`src/rtl/spirose_pkg.sv`:
```
// Shared types for the slice scheduler.
//   fetch_state_e : fetch engine states (IDLE, REQ, LOAD, READY)
//   slice_t       : slice index for the default 256-slice configuration
package spirose_pkg;

    localparam int SLICE_W = 8;

    typedef logic [SLICE_W-1:0] slice_t;

    typedef enum logic [1:0] {
        IDLE  = 2'd0,
        REQ   = 2'd1,
        LOAD  = 2'd2,
        READY = 2'd3
    } fetch_state_e;

endpackage

```
`src/rtl/slice_scheduler_if.sv`:
```
// Position, fetch and display signals between the scheduler and its neighbours.
//   master : scheduler side (drives fetch request and display controls)
//   slave  : environment side (position block, framebuffer reader, LED driver)
interface slice_scheduler_if #(
    parameter int SLICE_COUNT = 256,
    parameter int SLICE_WIDTH = $clog2(SLICE_COUNT)
);
    // position stream
    logic                   position_sync;
    logic [SLICE_WIDTH-1:0] slice_cnt;
    // fetch handshake
    logic                   fetch_req;
    logic [SLICE_WIDTH-1:0] fetch_slice;
    logic                   fetch_buf;
    logic                   fetch_ack;
    logic                   fetch_done;
    // display control
    logic                   display_start;
    logic [SLICE_WIDTH-1:0] display_slice;
    logic                   display_buf;
    logic                   blank;

    modport master (
        input  position_sync, slice_cnt, fetch_ack, fetch_done,
        output fetch_req, fetch_slice, fetch_buf,
        output display_start, display_slice, display_buf, blank
    );

    modport slave (
        output position_sync, slice_cnt, fetch_ack, fetch_done,
        input  fetch_req, fetch_slice, fetch_buf,
        input  display_start, display_slice, display_buf, blank
    );
endinterface

```
`src/rtl/slice_watchdog.sv`:
```
// Rotation watchdog: counts cycles since the last position_sync.
//   position_sync in  : slice boundary pulse, clears the counter
//   rotation_ok   out : set by any sync, cleared once the count reaches STALL_TIMEOUT
//   stall         out : 1-cycle pulse in the cycle rotation is declared stopped
module slice_watchdog #(
    parameter int STALL_TIMEOUT = 5_000_000,
    parameter int TIMEOUT_WIDTH = 24
) (
    input  logic clk,
    input  logic nrst,
    input  logic position_sync,
    output logic rotation_ok,
    output logic stall
);
    localparam logic [TIMEOUT_WIDTH-1:0] TMO = TIMEOUT_WIDTH'(STALL_TIMEOUT);

    logic [TIMEOUT_WIDTH-1:0] cnt;

    // Only fires while rotation is still flagged, so it is a single pulse.
    assign stall = rotation_ok && !position_sync && (cnt == TMO);

    always_ff @(posedge clk or negedge nrst) begin
        if (!nrst) begin
            cnt         <= '0;
            rotation_ok <= 1'b0;
        end else if (position_sync) begin
            cnt         <= '0;
            rotation_ok <= 1'b1;
        end else begin
            // Count holds at the timeout value rather than wrapping.
            if (cnt != TMO)
                cnt <= cnt + TIMEOUT_WIDTH'(1);
            if (stall)
                rotation_ok <= 1'b0;
        end
    end
endmodule

```
`src/rtl/slice_scheduler.sv`:
```
// Ping-pong slice scheduler between the hall-sensor position block and the
// framebuffer reader / LED driver.
//   clk, nrst   : clock, async active-low reset
//   bus         : position stream in, fetch handshake out, display control out
//   rotation_ok : rotation present (watchdog not expired)
//   overrun_cnt : saturating count of missed slices
module slice_scheduler
    import spirose_pkg::*;
#(
    parameter int SLICE_COUNT   = 256,
    parameter int SLICE_WIDTH   = $clog2(SLICE_COUNT),
    parameter int STALL_TIMEOUT = 5_000_000,
    parameter int TIMEOUT_WIDTH = 24,
    parameter int OVR_WIDTH     = 16
) (
    input  logic                 clk,
    input  logic                 nrst,
    slice_scheduler_if.master    bus,
    output logic                 rotation_ok,
    output logic [OVR_WIDTH-1:0] overrun_cnt
);
    fetch_state_e           state, state_d;
    logic [SLICE_WIDTH-1:0] fslice, fslice_d;
    logic [SLICE_WIDTH-1:0] pslice, pslice_d;
    logic [SLICE_WIDTH-1:0] pend_slice, pend_slice_d;
    logic [SLICE_WIDTH-1:0] nxt;
    logic                   fbuf, fbuf_d;
    logic                   pvalid, pvalid_d;
    logic                   pend, pend_d;
    logic                   done_ev, hit, stall;
    logic                   disp_start, disp_buf, blank_q;
    logic [SLICE_WIDTH-1:0] disp_slice;

    slice_watchdog #(
        .STALL_TIMEOUT (STALL_TIMEOUT),
        .TIMEOUT_WIDTH (TIMEOUT_WIDTH)
    ) u_wdog (
        .clk           (clk),
        .nrst          (nrst),
        .position_sync (bus.position_sync),
        .rotation_ok   (rotation_ok),
        .stall         (stall)
    );

    // Power-of-two slice count: natural overflow gives the wrap to 0.
    assign nxt     = bus.slice_cnt + SLICE_WIDTH'(1);
    assign done_ev = (state == LOAD) && bus.fetch_done;

    // A load completing in the sync cycle counts, unless it is already stale.
    assign hit = bus.position_sync && rotation_ok &&
                 ((state == READY && pvalid && pslice == bus.slice_cnt) ||
                  (done_ev && !pend && fslice == bus.slice_cnt));

    always_comb begin
        state_d      = state;
        fslice_d     = fslice;
        fbuf_d       = fbuf;
        pvalid_d     = pvalid;
        pslice_d     = pslice;
        pend_d       = pend;
        pend_slice_d = pend_slice;

        unique case (state)
            IDLE: ;
            REQ: begin
                if (bus.fetch_ack)
                    state_d = LOAD;
            end
            LOAD: begin
                if (bus.fetch_done) begin
                    pend_d = 1'b0;
                    if (!rotation_ok) begin
                        state_d  = IDLE;
                        pvalid_d = 1'b0;
                    end else if (pend) begin
                        state_d  = REQ;
                        fslice_d = pend_slice;
                    end else begin
                        state_d  = READY;
                        pvalid_d = 1'b1;
                        pslice_d = fslice;
                    end
                end
            end
            READY: begin
                if (!rotation_ok) begin
                    state_d  = IDLE;
                    pvalid_d = 1'b0;
                end
            end
            default: state_d = IDLE;
        endcase

        // Slice boundary overrides the idle progress above.
        if (bus.position_sync) begin
            if (hit) begin
                state_d  = REQ;
                fbuf_d   = ~fbuf;
                fslice_d = nxt;
                pvalid_d = 1'b0;
                pend_d   = 1'b0;
            end else begin
                case (state)
                    REQ: begin
                        // Once acked the request is committed; defer the retarget.
                        if (bus.fetch_ack) begin
                            pend_d       = 1'b1;
                            pend_slice_d = nxt;
                        end else begin
                            fslice_d = nxt;
                        end
                    end
                    LOAD: begin
                        if (bus.fetch_done) begin
                            state_d  = REQ;
                            fslice_d = nxt;
                            pend_d   = 1'b0;
                            pvalid_d = 1'b0;
                        end else begin
                            pend_d       = 1'b1;
                            pend_slice_d = nxt;
                        end
                    end
                    default: begin
                        state_d  = REQ;
                        fslice_d = nxt;
                        pvalid_d = 1'b0;
                    end
                endcase
            end
        end
    end

    always_ff @(posedge clk or negedge nrst) begin
        if (!nrst) begin
            state       <= IDLE;
            fslice      <= '0;
            fbuf        <= 1'b0;
            pvalid      <= 1'b0;
            pslice      <= '0;
            pend        <= 1'b0;
            pend_slice  <= '0;
            disp_start  <= 1'b0;
            disp_slice  <= '0;
            disp_buf    <= 1'b0;
            blank_q     <= 1'b1;
            overrun_cnt <= '0;
        end else begin
            state      <= state_d;
            fslice     <= fslice_d;
            fbuf       <= fbuf_d;
            pvalid     <= pvalid_d;
            pslice     <= pslice_d;
            pend       <= pend_d;
            pend_slice <= pend_slice_d;
            disp_start <= hit;
            if (hit) begin
                disp_slice <= bus.slice_cnt;
                disp_buf   <= fbuf;
                blank_q    <= 1'b0;
            end else if (bus.position_sync || stall) begin
                blank_q <= 1'b1;
            end
            // The sync that ends a stall is a miss but not an overrun.
            if (bus.position_sync && !hit && rotation_ok && overrun_cnt != '1)
                overrun_cnt <= overrun_cnt + OVR_WIDTH'(1);
        end
    end

    assign bus.fetch_req     = (state == REQ);
    assign bus.fetch_slice   = fslice;
    assign bus.fetch_buf     = fbuf;
    assign bus.display_start = disp_start;
    assign bus.display_slice = disp_slice;
    assign bus.display_buf   = disp_buf;
    assign bus.blank         = blank_q;
endmodule
```
`src/flat_wrapper.sv`:
```
// flat-port wrapper written by rule: the top's interface ports become plain ports
module slice_scheduler_flat import spirose_pkg::*;
#(
    parameter int SLICE_COUNT   = 256,
    parameter int SLICE_WIDTH   = $clog2(SLICE_COUNT),
    parameter int STALL_TIMEOUT = 5_000_000,
    parameter int TIMEOUT_WIDTH = 24,
    parameter int OVR_WIDTH     = 16
)
  (clk, nrst, rotation_ok, overrun_cnt, bus_position_sync, bus_slice_cnt, bus_fetch_ack, bus_fetch_done, bus_fetch_req, bus_fetch_slice, bus_fetch_buf, bus_display_start, bus_display_slice, bus_display_buf, bus_blank);
  slice_scheduler_if #(.SLICE_COUNT(SLICE_COUNT), .SLICE_WIDTH(SLICE_WIDTH)) bus_i ();
  input  logic clk;
  input  logic nrst;
  output logic rotation_ok;
  output logic [OVR_WIDTH-1:0] overrun_cnt;
  input wire logic [$bits(bus_i.position_sync)-1:0] bus_position_sync;
  input wire logic [$bits(bus_i.slice_cnt)-1:0] bus_slice_cnt;
  input wire logic [$bits(bus_i.fetch_ack)-1:0] bus_fetch_ack;
  input wire logic [$bits(bus_i.fetch_done)-1:0] bus_fetch_done;
  output wire logic [$bits(bus_i.fetch_req)-1:0] bus_fetch_req;
  output wire logic [$bits(bus_i.fetch_slice)-1:0] bus_fetch_slice;
  output wire logic [$bits(bus_i.fetch_buf)-1:0] bus_fetch_buf;
  output wire logic [$bits(bus_i.display_start)-1:0] bus_display_start;
  output wire logic [$bits(bus_i.display_slice)-1:0] bus_display_slice;
  output wire logic [$bits(bus_i.display_buf)-1:0] bus_display_buf;
  output wire logic [$bits(bus_i.blank)-1:0] bus_blank;
  assign bus_i.position_sync = bus_position_sync;
  assign bus_i.slice_cnt = bus_slice_cnt;
  assign bus_i.fetch_ack = bus_fetch_ack;
  assign bus_i.fetch_done = bus_fetch_done;
  assign bus_fetch_req = bus_i.fetch_req;
  assign bus_fetch_slice = bus_i.fetch_slice;
  assign bus_fetch_buf = bus_i.fetch_buf;
  assign bus_display_start = bus_i.display_start;
  assign bus_display_slice = bus_i.display_slice;
  assign bus_display_buf = bus_i.display_buf;
  assign bus_blank = bus_i.blank;
  slice_scheduler #(.SLICE_COUNT(SLICE_COUNT), .SLICE_WIDTH(SLICE_WIDTH), .STALL_TIMEOUT(STALL_TIMEOUT), .TIMEOUT_WIDTH(TIMEOUT_WIDTH), .OVR_WIDTH(OVR_WIDTH)) u_core (.clk(clk), .nrst(nrst), .bus(bus_i), .rotation_ok(rotation_ok), .overrun_cnt(overrun_cnt));
endmodule
```
`config.mk`:
```
export PLATFORM = asap7
export DESIGN_NAME = slice_scheduler_flat
export DESIGN_NICKNAME = d
export VERILOG_FILES = /design/src/rtl/spirose_pkg.sv /design/src/rtl/slice_scheduler_if.sv /design/src/rtl/slice_watchdog.sv /design/src/rtl/slice_scheduler.sv /design/src/flat_wrapper.sv
export SDC_FILE = /design/constraint.sdc
export NUM_CORES = 1
export LEC_CHECK = 0
export BUFFER_PORTS_ARGS = -buffer_cell BUFx2_ASAP7_75t_R
export CAP_MARGIN = 30
export CELL_PAD_IN_SITES_DETAIL_PLACEMENT = 0
export CELL_PAD_IN_SITES_GLOBAL_PLACEMENT = 1
export CORE_MARGIN = 1.5
export CORE_UTILIZATION = 50
export CORNER = BC
export CTS_BUF_LIST = BUFx8_ASAP7_75t_R
export DETAILED_ROUTE_END_ITERATION = 12
export GPL_ROUTABILITY_DRIVEN = 1
export PLACE_DENSITY = 0.94
export SLEW_MARGIN = 20
export SYNTH_ARGS = -nofsm -noshare
export SYNTH_HDL_FRONTEND = slang
export SYNTH_HIERARCHICAL = 1
export SYNTH_MINIMUM_KEEP_SIZE = 0
export SYNTH_SLANG_ARGS = --single-unit
```
`constraint.sdc`:
```
# times in ps, capacitances in fF
create_clock -name clk -period 280 [get_ports clk]
set_input_delay 84 -clock clk [delete_from_list [all_inputs] [get_ports clk]]
set_output_delay 84 -clock clk [all_outputs]
set_load 2 [all_outputs]
```
# Word-level counts from Yosys, hierarchy flattened
# Index checks and enable logic that the tools add are counted.
dict set report totals {
  out_inout_bits 38
  regBits 81
}
dict set report classes {
  n_reduce_logical 24
  n_mux 44
  addsub 3
  eq_ne 10
  bitwise 3
}
# cell count
set op_table {}
lappend op_table {{$mux W8} 10}
lappend op_table {{$mux W24} 2}
lappend op_table {{$pmux W8 S2} 2}
lappend op_table {{$add A24 B1 Y24 const B} 1}
lappend op_table {{$eq A24 B23 Y1 const B} 1}
lappend op_table {{$ne A24 B23 Y1 const B} 1}
lappend op_table {{$mux W1} 17}
lappend op_table {{$add A16 B1 Y16 const B} 1}
lappend op_table {{$eq A8 B8 Y1} 2}
lappend op_table {{$mux W2} 8}
lappend op_table {{$ne A16 B16 Y1 const B} 1}
lappend op_table {{$logic_and A1 B1 Y1} 12}
lappend op_table {{$add A8 B1 Y8 const B} 1}
lappend op_table {{$reduce_bool A2 Y1} 4}
lappend op_table {{$pmux W1 S2} 3}
lappend op_table {{$pmux W2 S3} 1}
lappend op_table {{$reduce_and A5 Y1} 1}
lappend op_table {{$eq A2 B2 Y1 const B} 2}
lappend op_table {{$ne A2 B2 Y1 const B} 2}
lappend op_table {{$pmux W2 S2} 1}
lappend op_table {{$reduce_and A4 Y1} 1}
lappend op_table {{$logic_not A1 Y1} 3}
lappend op_table {{$not A1 Y1} 3}
lappend op_table {{$eq A2 B1 Y1 const B} 1}
lappend op_table {{other kinds (2)} 3}

# Longest topological paths before layout
# Gate-level depths: netlist of run 1.
dict set report logic_depth {
  depth_word 10
  depth_mapped 8
  ltp_nobuf 7
}

# Hierarchy
# Netlist of run 1, hierarchy kept.
# mod area_per_inst_um2 instances cells_each
set by_module_without_submodules {}
lappend by_module_without_submodules {slice_scheduler 48.858 1 347}
lappend by_module_without_submodules {slice_watchdog 20.193 1 136}

# Least setup slack after synthesis of run 1
# Ideal clock, no wire load.
dict set report synth_timing {
  kind {input-to-reg}
  from {input port bus_slice_cnt[1]}
  to {register u_core.overrun_cnt[1]}
  setup_slack_ps 7.7
  cell_stages 8
  setup_time_ps 15.5
  arrival_time_ps 256.9
  path_cell_list {BUFx3 -> XNOR2x2 -> OR4x1 -> OR5x1 -> OA211x2 -> BUFx6f -> AND3x2 -> XNOR2x1}
}
dict set report synth_via {
  elab_chain_cells 8
  elab_cells_between_ends 10
  cone_classes {eq/ne (2); reduce/logical (8)}
}
# element line_no
set synth_lines {}
lappend synth_lines {{from (decl)} flat_wrapper.sv:17} ;# input wire logic [$bits(bus_i.slice_cnt)-1:0] bus_slice_cnt;
lappend synth_lines {{$eq A8 B8 Y1 (on tied branches)} {slice_scheduler.sv:51, slice_scheduler.sv:52}}
lappend synth_lines {{$logic_and A1 B1 Y1 (on tied branches)} {slice_scheduler.sv:51, slice_scheduler.sv:52}}
lappend synth_lines {{$logic_or A1 B1 Y1 (*)} slice_scheduler.sv:51} ;# ((state == READY && pvalid && pslice == bus.slice_cnt) ||
lappend synth_lines {{$logic_and A1 B1 Y1 (*)} slice_scheduler.sv:50} ;# assign hit = bus.position_sync && rotation_ok &&
lappend synth_lines {{$logic_not A1 Y1 (*)} slice_scheduler.sv:165} ;# if (bus.position_sync && !hit && rotation_ok && overrun_cnt != '1)
lappend synth_lines {{$logic_and A1 B1 Y1 (*) (3 in a row)} slice_scheduler.sv:165}
lappend synth_lines {{to (signal assigned)} slice_scheduler.sv:166} ;# overrun_cnt <= overrun_cnt + OVR_WIDTH'(1);
lappend synth_lines {{to (decl)} slice_scheduler.sv:20} ;# output logic [OVR_WIDTH-1:0] overrun_cnt
# Mark *: on every way between the ends. The rest lies on a longest branch, timed or not.
# A chain may end at the register's enable or synchronous reset.

# Worst setup path in the final report of run 1
dict set report layout_timing {
  from {register u_core.state[0]}
  to {register u_core.overrun_cnt[8]}
}
dict set report layout_via {
  elab_chain_cells 10
  elab_cells_between_ends 13
  cone_classes {eq/ne (2); reduce/logical (11)}
}
# element line_no
set layout_lines {}
lappend layout_lines {{from (decl)} slice_scheduler.sv:22} ;# fetch_state_e state, state_d;
lappend layout_lines {{from (signal assigned)} slice_scheduler.sv:149} ;# state <= state_d;
lappend layout_lines {{$eq A2 B2 Y1} slice_scheduler.sv:47} ;# assign done_ev = (state == LOAD) && bus.fetch_done;
lappend layout_lines {{$logic_and A1 B1 Y1} slice_scheduler.sv:47}
lappend layout_lines {{$logic_and A1 B1 Y1 (2 in a row)} slice_scheduler.sv:52} ;# (done_ev && !pend && fslice == bus.slice_cnt));
lappend layout_lines {{$logic_or A1 B1 Y1 (*)} slice_scheduler.sv:51}
lappend layout_lines {{$logic_and A1 B1 Y1 (*)} slice_scheduler.sv:50}
lappend layout_lines {{$logic_not A1 Y1 (*)} slice_scheduler.sv:165}
lappend layout_lines {{$logic_and A1 B1 Y1 (*) (3 in a row)} slice_scheduler.sv:165}
# Marked as above.

==> impl_metrics.json, run 1 <==
{
  "status": "finished, final reports clean",
  "seq_area_sq_um": 30.7,
  "rsz0062_at_grt": "no",
  "grt_start_max_net_pins": 41,
  "timing.max_slew.rel_slack": 0.647,
  "postCtsResizedCells": 0,
  "ys_top_cells_by_count": "DFFASRHQNx1_ASAP7_75t_R (81), INVx1_ASAP7_75t_R (60), NAND2x1_ASAP7_75t_R (52)",
  "cts_made_buffers": 9,
  "fin_worst_skew_ps": 2.44,
  "place_hpwl_um": 987,
  "layout_worst_path_cycle_share": 0.892,
  "cp_max_fo": 11,
  "post-synth-top-count-cell": "DFFASRHQNx1_ASAP7_75t_R",
  "comb_power_share": 0.398,
  "regToRegStartpoint": "u_core/state[0]$_DFF_PN0_",
  "maxClockFrequency_ghz": 4.00,
  "detailed_place.area_sq_um": 78.3,
  "via_per_inst": 6.86,
  "critPathLaunch": "u_core/state[0]$_DFF_PN0_",
  "clock_sinks": 81,
  "hp-class": "reg -> reg",
  "worstMarginPinSlew_ps": 113,
  "synth.lib_cells_used.distinct": 34,
  "dieArea_sq_um": 218,
  "post_synth.cell_area_avg_sq_um": 0.143,
  "cts_buffer_depth": 2,
  "route.detailed.drc": 0,
  "power.static_leakage_nw": 42.8,
  "final_design_area_no_fill_sq_um": 80.2,
  "drt-wirelength-per-cell_um": 1.83,
  "required_worst_endpoint_ps": 306,
  "ys_warn_count": 34,
  "post_layout_nonfiller_instances": 707,
  "place_congestion": 0.577,
  "final_period_minus_worst_setup_slack_ps": 250,
  "rows": 43,
  "cp-end-kind": "flop",
  "synth.ff_latch_count": 81,
  "post_synth_main_area_contributors": "DFFASRHQNx1_ASAP7_75t_R (44%), NAND2x1_ASAP7_75t_R (6.6%), OA21x2_ASAP7_75t_R (5.2%), XNOR2x2_ASAP7_75t_R (3.9%), INVx1_ASAP7_75t_R (3.8%)",
  "cts_setup_buffers": 0,
  "first_pass_grt_wire_length_um": 2100,
  "initial_core_util": 0.508,
  "syn-cell-area_sq_um": 69.1,
  "core_area_sq_um": 136,
  "area_delta_synth_final_pct": 16.1,
  "die_boundary_height_um": 14.8,
  "htree_levels": 3,
  "start_kind": "flop",
  "routed_wl_um": 1290,
  "synth_area_leader_cell": "DFFASRHQNx1_ASAP7_75t_R",
  "fp.dieW_um": 14.8,
  "drt_first_iter_violations": 139,
  "vdd_drop_max_uv": 8250,
  "timing.final.max_slew_violations": 0,
  "asyncSetResetFlopFracSynth": 1.00,
  "insertedDiodeCount": 0,
  "final_nets": 632,
  "io_buffer_count": 50,
  "ys_seq_area_frac": 0.445,
  "post_synth_inst_count": 483,
  "finalHoldViolCount": 0,
  "synth_top_area_frac": 0.445,
  "globalRouteTotalUtil": 0.0743,
  "postCtsHoldBufs": 0,
  "hold_path_depth": 1,
  "post_route_cells_drive_above_1_share": 0.303,
  "drt_pass1_iterations": 4,
  "tritoncts": "built",
  "clk-insertion-delay-late_ps": 41,
  "power_density_mw_per_mm2": 19800,
  "share_clk_of_total_power": 0.195,
  "p_int_mw": 1.03,
  "p_seq_frac": 0.407,
  "worstPathArrival_ps": 276,
  "drv.max_cap_violation_count": 0,
  "net-switching-power_uw": 558,
  "timing.final.setup_violations": 0,
  "globalRoute.totalOverflow": 0,
  "dp.cells": 694,
  "most_frequently_used_flop_master_after_synthesis": "DFFASRHQNx1_ASAP7_75t_R",
  "antenna_violating_nets_post_route": 0,
  "num_io_pins": 51,
  "clock_tree.root_cell": "BUFx8_ASAP7_75t_R",
  "final_util": 0.589,
  "multi_input_area_sq_um": 33.1,
  "vias_in_the_first_global_route": 4384,
  "clk_transition_reported_paths_ps": 12,
  "ff2ff_path_depth": 6,
  "sw_frac_of_total": 0.352,
  "final.fill_count": 697,
  "routed-via-count": 4850,
  "worstSetupPathType": "reg -> reg",
  "hp-start": "u_core/overrun_cnt[4]$_DFFE_PN0P_"
}
-- power groups by stage --
| stage | Sequential, mW | Combinational (mW) | Clock (mW) |
|---|---|---|---|
| 2_1_floorplan | 0.633 | 0.520 | 0 |
| 3_3_place_gp | 0.651 | 0.623 | 0 |
| 3_5_place_dp | 0.653 | 0.630 | 0 |
| 4_1_cts | 0.645 | 0.633 | 0.311 |
| 5_1_grt | 0.654 | 0.662 | 0.323 |
| 6_report | 0.645 | 0.631 | 0.309 |
-- cell families (layout without fill, tap and decap cells) --
family,after synthesis,in the layout,share of synthesized area
AOI/OAI and AO/OA,92,92,0.144
xor gates and xnor gates,34,34,0.0809
buffers and inverters,86,145,0.0741
DFF,81,81,0.445
other,2,81,0.00127
and+or+nand+nor,188,188,0.255
-- state kept, by name, summed over array words and instances (netlist names), 2 cells and up --
register	flops
u_core/pslice	8
u_core/pend_slice	8
u_core/u_wdog/cnt	24
u_core/bus.fetch_slice	8
u_core/state	2
u_core/overrun_cnt	16
u_core/bus.display_slice	8
-- worst paths after layout --
| path | end | slack [ps] |
|---|---|---|
| hold reg to reg | u_core/overrun_cnt[4]$_DFFE_PN0P_ | 42 |
| max in group asynchronous | u_core/pslice[7]$_DFFE_PN0P_ | 153 |
| setup / recovery | u_core/overrun_cnt[8]$_DFFE_PN0P_ | 30 |
| hold / removal | u_core/overrun_cnt[4]$_DFFE_PN0P_ | 42 |
| setup reg to reg | u_core/overrun_cnt[8]$_DFFE_PN0P_ | 30 |
| min in group asynchronous | u_core/overrun_cnt[7]$_DFFE_PN0P_ | 60 |
-- worst max-delay path, stage by stage (launching register included) --
cell and delay, ps:
DFFASRHQNx1_ASAP7_75t_R 52, INVx1_ASAP7_75t_R 25, OR5x1_ASAP7_75t_R 32, OR5x1_ASAP7_75t_R 40, OA211x2_ASAP7_75t_R 44, AND4x1_ASAP7_75t_R 20
XNOR2x2_ASAP7_75t_R 20
-- cell usage in the layout, fill, tap and decap left out, drive strengths merged --
cell type  synthesis  routed
OR5               13      13
OR3               18      18
AOI211             2       2
BUF               26      82
OA22               1       1
AND2              18      18
NAND2             52      52
AO22               3       3
TIEHI              2      81
AND5               3       3
XNOR2             26      26
AO21              15      15
OAI21             17      17
OA21              35      35
AOI21              9       9
OA211              9       9
NAND3              1       1
AO32               1       1
OR4               16      16
AND4               8       8
INV               60      63
XOR2               8       8
AND3              30      30
DFFASRHQN         81      81
NOR2              17      17
NOR3               2       2
OR2               10      10
-- metrics by stage --
stage / setup WS, ps / setup TNS, ps / hold slack, ps / total power, mW
floorplan: 7.67 / 0 / 39.9 / 1.15
global placement: -7.35 / -7.35 / 41.6 / 1.27
detailed placement: -9.06 / -19.0 / 41.9 / 1.28
CTS: 32.2 / 0 / 42.2 / 1.59
global route: 24.3 / 0 / 44.2 / 1.64
finish: 30.3 / 0 / 42.1 / 1.58
-- layer usage --
layer  vias up  part of all wire  wire length [um]  global-route usage
M6           0                 0                 0                   0
M5           0             0.023                30              0.0182
M4          46             0.093               120              0.0236
M3         286              0.49               638               0.145
M1        1796                 -                 -                   -
M2        2722              0.39               502               0.177
M7           -                 0                 0                   0
-- area by class of cell --
class | count | area share
Tap cell | 86 | 0.0313
Inverter | 60 | 0.0327
Sequential cell | 81 | 0.383
Clock inverter | 3 | 0.00182
Multi-Input combinational cell | 314 | 0.413
Tie cell | 81 | 0.0442
Clock buffer | 10 | 0.0218
Timing Repair Buffer | 72 | 0.0717
(Power assumes the default switching activity.)
==> run 2: changes to the inputs <==
Settings changed: ABC_AREA set to 1.
==> impl_metrics.json, run 2 <==
{
  "area_delta_synth_final_pct": 13.8,
  "synth_top_area_frac": 0.374,
  "die_boundary_height_um": 15.8,
  "synth-compound-area-share": 0.139,
  "layout.cells.most_common": "NOR2x1_ASAP7_75t_R",
  "synth.lib_cells_used.distinct": 36,
  "fp.dieW_um": 15.8,
  "cts_made_buffers": 9,
  "cp-end-kind": "flop",
  "dieArea_sq_um": 250,
  "final.fill_count": 852,
  "multi_input_area_sq_um": 45.2,
  "io_buffer_count": 50,
  "drv.max_cap_violation_count": 0,
  "place_hpwl_um": 1190,
  "vdd_drop_max_uv": 4820,
  "share_clk_of_total_power": 0.221,
  "place_congestion": 0.559,
  "globalRoute.totalOverflow": 0,
  "layout_worst_path_cycle_share": 0.861,
  "m4WireLength_um": 104,
  "rsz0062_at_grt": "no",
  "wl_m2_um": 602,
  "postLayoutSetupSlackWorst_ps": 39.0,
  "power_density_mw_per_mm2": 16900,
  "simple_gate_share_of_the_synthesized_area": 0.346,
  "clk-insertion-delay-late_ps": 42,
  "finalHoldViolCount": 0,
  "highest_layer": "M5",
  "synth_area_leader_cell": "DFFASRHQNx1_ASAP7_75t_R",
  "cts_buffer_depth": 2,
  "required_worst_endpoint_ps": 306,
  "sw_frac_of_total": 0.389,
  "via_per_inst": 6.46,
  "most-common-layout-cells": "NOR2x1_ASAP7_75t_R (87), DFFASRHQNx1_ASAP7_75t_R (81), TIEHIx1_ASAP7_75t_R (81)",
  "largest-register": "u_core/u_wdog/cnt",
  "post_route_cells_drive_above_1_share": 0.250,
  "final_nets": 745,
  "post-synth-top-count-cell": "NOR2x1_ASAP7_75t_R",
  "cts_setup_buffers": 0,
  "yosys.area_share.xor_xnor": 0.0664,
  "timing.max_slew.rel_slack": 0.651,
  "seq_area_sq_um": 30.7,
  "num_io_pins": 51,
  "pre_cts_ws_ps": 19.2,
  "cp_max_fo": 11,
  "routed_wl_um": 1510,
  "synth_comb_area_leader": "simple AND/OR/NAND/NOR gates",
  "critPathLaunch": "u_core/overrun_cnt[0]$_DFFE_PN0P_",
  "initial_core_util": 0.506,
  "asyncSetResetFlopFracSynth": 1.00,
  "worstSetupPathType": "reg -> reg",
  "fin_worst_skew_ps": 3.04,
  "post_synth_inst_count": 601,
  "synth.ff_latch_count": 81,
  "tritoncts": "built",
  "ys_top_cells_by_count": "NOR2x1_ASAP7_75t_R (87), DFFASRHQNx1_ASAP7_75t_R (81), NAND2x1_ASAP7_75t_R (80)",
  "ff2ff_path_depth": 9,
  "max_reg_flops": 24,
  "first_pass_grt_wire_length_um": 2450,
  "net-switching-power_uw": 616,
  "maxClockFrequency_ghz": 4.15,
  "routed-wl-m3_um": 760,
  "postCtsResizedCells": 0,
  "start_kind": "flop",
  "drt-wirelength-per-cell_um": 1.81,
  "p_int_uw": 967,
  "routed-via-count": 5367,
  "route.detailed.drc": 0,
  "postCtsHoldBufs": 0,
  "most_frequently_used_flop_master_after_synthesis": "DFFASRHQNx1_ASAP7_75t_R",
  "clock_sinks": 81,
  "core_area_sq_um": 162,
  "p_seq_frac": 0.364,
  "last_element_of_the_critical_path": "u_core/overrun_cnt[2]$_DFFE_PN0P_",
  "syn-cell-area_sq_um": 82.2,
  "comb_power_share": 0.414,
  "timing.rr.end": "u_core/overrun_cnt[2]$_DFFE_PN0P_",
  "reg.largest.list": "u_core/u_wdog/cnt: 24 flops, u_core/overrun_cnt: 16 flops",
  "htree_levels": 3,
  "timing.final.max_slew_violations": 0,
  "power.static_leakage_nw": 47.2,
  "drt_first_iter_violations": 78,
  "status": "finished, final reports clean",
  "globalRouteTotalUtil": 0.0756,
  "timing.setup.tns_ps": 0,
  "final_period_minus_worst_setup_slack_ps": 241,
  "clk_transition_reported_paths_ps": 13,
  "timing.final.setup_violations": 0,
  "rows": 47,
  "adder_and_majority_gate_portion_of_the_synthesized_area": 0,
  "r2r_setup_slack_ps": 39,
  "ys_seq_area_frac": 0.374,
  "clock_tree.root_cell": "BUFx8_ASAP7_75t_R",
  "post_synth_main_area_contributors": "DFFASRHQNx1_ASAP7_75t_R (37%), NOR2x1_ASAP7_75t_R (9.3%), NAND2x1_ASAP7_75t_R (8.5%), OAI21x1_ASAP7_75t_R (6.1%), XOR2x2_ASAP7_75t_R (5.1%)",
  "worstMarginPinSlew_ps": 112,
  "worstPathArrival_ps": 267,
  "post_synth.cell_area_avg_sq_um": 0.137,
  "insertedDiodeCount": 0,
  "hp-class": "reg -> reg",
  "regToRegStartpoint": "u_core/overrun_cnt[0]$_DFFE_PN0P_",
  "grt_start_max_net_pins": 29,
  "drt_pass1_iterations": 3,
  "antenna_violating_nets_post_route": 0,
  "vias_in_the_first_global_route": 5059,
  "ys_warn_count": 34
}
-- run 2: cell types whose count changed after synthesis, moves of 15 or more --
cell,before,now
NOR2x1_ASAP7_75t_R,17,87
NAND2x1_ASAP7_75t_R,52,80
OA21x2_ASAP7_75t_R,35,9
OAI21x1_ASAP7_75t_R,17,43
NAND3x1_ASAP7_75t_R,1,25
XOR2x2_ASAP7_75t_R,8,26
OR3x1_ASAP7_75t_R,17,0
INVx1_ASAP7_75t_R,60,75
-- run 2: final cells by class --
class / count / area share
clock buffer: 12 / 0.0225
clock inverter: 4 / 0.00234
inverter: 84 / 0.0418
multi-input combinational: 412 / 0.484
sequential: 81 / 0.328
tap: 94 / 0.0293
tie: 81 / 0.0379
timing repair buffer: 63 / 0.0537
-- run 2: cell families (layout without fill, tap and decap cells) --
group                  Yosys count  after routing
AND/OR/NAND/NOR                274            274
AO/OA/AOI/OAI                  104            104
flip-flops                      81             81
XOR/XNOR                        34             34
buffers and inverters          106            163
other                            2             81
-- run 2: worst min-delay path by stage --
stage	startpoint	end	slack [ps]	cells past startpoint
finish	u_core/overrun_cnt[15]$_DFFE_PN0P_	u_core/overrun_cnt[15]$_DFFE_PN0P_	42	1
detailed placement	u_core/overrun_cnt[15]$_DFFE_PN0P_	u_core/overrun_cnt[15]$_DFFE_PN0P_	42	1
floorplan	u_core/overrun_cnt[15]$_DFFE_PN0P_	u_core/overrun_cnt[15]$_DFFE_PN0P_	40	1
global route	u_core/u_wdog/cnt[22]$_DFFE_PN0P_	u_core/u_wdog/cnt[22]$_DFFE_PN0P_	45	1
CTS	u_core/overrun_cnt[15]$_DFFE_PN0P_	u_core/overrun_cnt[15]$_DFFE_PN0P_	43	1
global placement	u_core/overrun_cnt[15]$_DFFE_PN0P_	u_core/overrun_cnt[15]$_DFFE_PN0P_	41	1
-- run 2: layer usage --
metal / vias up / GRT usage
M2: 3046 / 0.176
M1: 2056 / -
M5: 0 / 0.0194
M6: 0 / 0
M4: 36 / 0.0168
M7: - / 0
M3: 229 / 0.155
-- run 2: critical path, stage by stage (launching register included) --
cell and delay [ps]:
DFFASRHQNx1_ASAP7_75t_R 57, NOR2x2_ASAP7_75t_R 18, NAND2x2_ASAP7_75t_R 18, NOR3x2_ASAP7_75t_R 22, NAND2x2_ASAP7_75t_R 18, INVx3_ASAP7_75t_R 9
NAND2x2_ASAP7_75t_R 30, BUFx3_ASAP7_75t_R 28, NAND3x1_ASAP7_75t_R 10, NAND2x1_ASAP7_75t_R 9
-- run 2: power by group through the flow --
stage / registers, mW / clock network (mW) / logic (mW)
2_1_floorplan: 0.566 / 0 / 0.553
3_3_place_gp: 0.582 / 0 / 0.647
3_5_place_dp: 0.584 / 0 / 0.655
4_1_cts: 0.577 / 0.355 / 0.657
5_1_grt: 0.584 / 0.367 / 0.687
6_report: 0.577 / 0.351 / 0.656
-- run 2: through the flow --
step                      power, mW  cell area, sq um   util  hold slack (ps)  std cells
after floorplan                1.12              85.6      -             39.7        680
after global placement         1.23              91.2  0.561             41.2        815
after detailed placement       1.24              91.2  0.561             42.4        815
after CTS                      1.59              93.5  0.576             42.9        831
after global routing           1.64              93.5  0.576             44.7        831
final                          1.58              93.5  0.576             42.4        831
==> run 3: changes to the inputs <==
Settings changed: CORE_UTILIZATION 50 to 23, PLACE_DENSITY 0.94 to 0.56.
==> impl_metrics.json, run 3 (synthesized netlist as in run 2, its figures left out) <==
{
  "status": "finished, final reports clean",
  "place_congestion": 0.547,
  "worstSetupPathType": "reg -> out",
  "timing.max_slew.rel_slack": 0.737,
  "finalHoldViolCount": 0,
  "final.fill_count": 1676,
  "final_nets": 748,
  "power_density_mw_per_mm2": 16700,
  "clock_sinks": 81,
  "largest-register": "u_core/u_wdog/cnt",
  "io_buffer_count": 50,
  "cp-end-kind": "output pin",
  "postCtsResizedCells": 0,
  "maxClockFrequency_ghz": 4.15,
  "worstPathCellList": "INVx1, NOR2x1, BUFx2",
  "required_worst_endpoint_ps": 196,
  "antenna_violating_nets_post_route": 0,
  "drt-wirelength-per-cell_um": 2.00,
  "cp_max_fo": 5,
  "routed_wl_um": 1760,
  "critical_path.top_delay_family": "flip-flops",
  "die_boundary_height_um": 21.9,
  "core_area_sq_um": 351,
  "timing.setup.tns_ps": 0,
  "vias_in_the_first_global_route": 4809,
  "hp-class": "reg -> reg",
  "clk_transition_reported_paths_ps": 14,
  "cts_setup_buffers": 0,
  "drt_first_iter_violations": 89,
  "routed-via-count": 5219,
  "worstPathArrival_ps": 157,
  "via_per_inst": 5.94,
  "grt_start_max_net_pins": 29,
  "vdd_drop_max_uv": 3730,
  "num_io_pins": 51,
  "power.static_leakage_nw": 47.3,
  "drv.max_cap_violation_count": 0,
  "first_pass_grt_wire_length_um": 2720,
  "hp-start": "u_core/overrun_cnt[15]$_DFFE_PN0P_",
  "layout_worst_path_cycle_share": 0.861,
  "seq_area_sq_um": 30.7,
  "post_layout_nonfiller_instances": 878,
  "fp.dieW_um": 21.9,
  "route.detailed.drc": 0,
  "htree_levels": 3,
  "timing.final.setup_violations": 0,
  "initial_core_util": 0.234,
  "detailed_place.area_sq_um": 92.6,
  "final_period_minus_worst_setup_slack_ps": 241,
  "worstPathBufferInverterCount": 2,
  "critical-path-slowest-cell": "DFFASRHQNx1_ASAP7_75t_R",
  "clk-insertion-delay-late_ps": 42,
  "regToRegStartpoint": "u_core/state[0]$_DFF_PN0_",
  "post_route_cells_drive_above_1_share": 0.255,
  "totalPowerFinal_mw": 1.58,
  "final_design_area_no_fill_sq_um": 94.8,
  "fin_worst_skew_ps": 3.26,
  "cts_made_buffers": 9,
  "clock_tree.root_cell": "BUFx8_ASAP7_75t_R",
  "multi_input_area_sq_um": 45.2,
  "most-common-layout-cells": "NOR2x1_ASAP7_75t_R (87), DFFASRHQNx1_ASAP7_75t_R (81), TIEHIx1_ASAP7_75t_R (81)",
  "dp.cells": 862,
  "cts_buffer_depth": 2,
  "rows": 69,
  "cp_slowest_stage_delay_ps": 61,
  "max_reg_flops": 24,
  "tritoncts": "built",
  "area_delta_synth_final_pct": 15.4,
  "drt_pass1_iterations": 4,
  "rsz0062_at_grt": "no",
  "reg.largest.list": "u_core/u_wdog/cnt: 24 flops, u_core/overrun_cnt: 16 flops",
  "place_hpwl_um": 1360,
  "dieArea_sq_um": 480,
  "globalRoute.totalOverflow": 0,
  "critPathLaunch": "u_core/state[1]$_DFF_PN0_",
  "insertedDiodeCount": 0,
  "globalRouteTotalUtil": 0.0449,
  "postCtsHoldBufs": 0,
  "timing.final.max_slew_violations": 0,
  "start_kind": "flop",
  "worstMarginPinSlew_ps": 84.0,
  "worst_hold_slack_ps": 41.4,
  "layout.cells.most_common": "NOR2x1_ASAP7_75t_R"
}
run 3: cell count changes in the layout (fill, tap and decap cells not counted), sizes merged:
| cell | change |
|---|---|
| BUF | +1 |
| INV | +2 |
run 3: power breakdown:
part           internal, mW  switching, mW
logic                 0.313          0.345
registers             0.459          0.116
clock network         0.173          0.177
run 3: layer usage:
metal	GRT usage	wire [um]	up-vias
M7	0	0	-
M1	-	-	2062
M4	0.0105	74	38
M3	0.0837	799	120
M6	0	0	0
M2	0.113	837	2999
M5	0.0127	43	0
run 3: metrics by stage:
stage / util / setup WS [ps]
2_1_floorplan: - / 35.5
3_3_place_gp: 0.264 / 17.2
3_5_place_dp: 0.264 / 16.0
4_1_cts: 0.270 / 36.9
5_1_grt: 0.270 / 33.4
6_report: 0.270 / 39.0
run 3: final cells by class:
type	instances	area share
Multi-Input combinational cell	412	0.477
Inverter	84	0.0412
Clock inverter	6	0.00507
Tie cell	81	0.0374
Tap cell	138	0.0424
Timing Repair Buffer	66	0.0544
Clock buffer	10	0.0185
Sequential cell	81	0.324
run 3: worst paths after layout:
kind                                                      endpoint  slack (ps)  cells past startpoint
max reg2reg                u_core/bus.display_slice[4]$_DFFE_PN0P_          44                     10
max in group asynchronous        u_core/u_wdog/cnt[16]$_DFFE_PN0P_         166                      2
min                             u_core/overrun_cnt[15]$_DFFE_PN0P_          41                      1
min in group asynchronous             u_core/pslice[3]$_DFFE_PN0P_          53                      1
max                                                  bus_fetch_req          39                      3
min reg2reg                     u_core/overrun_cnt[15]$_DFFE_PN0P_          41                      1
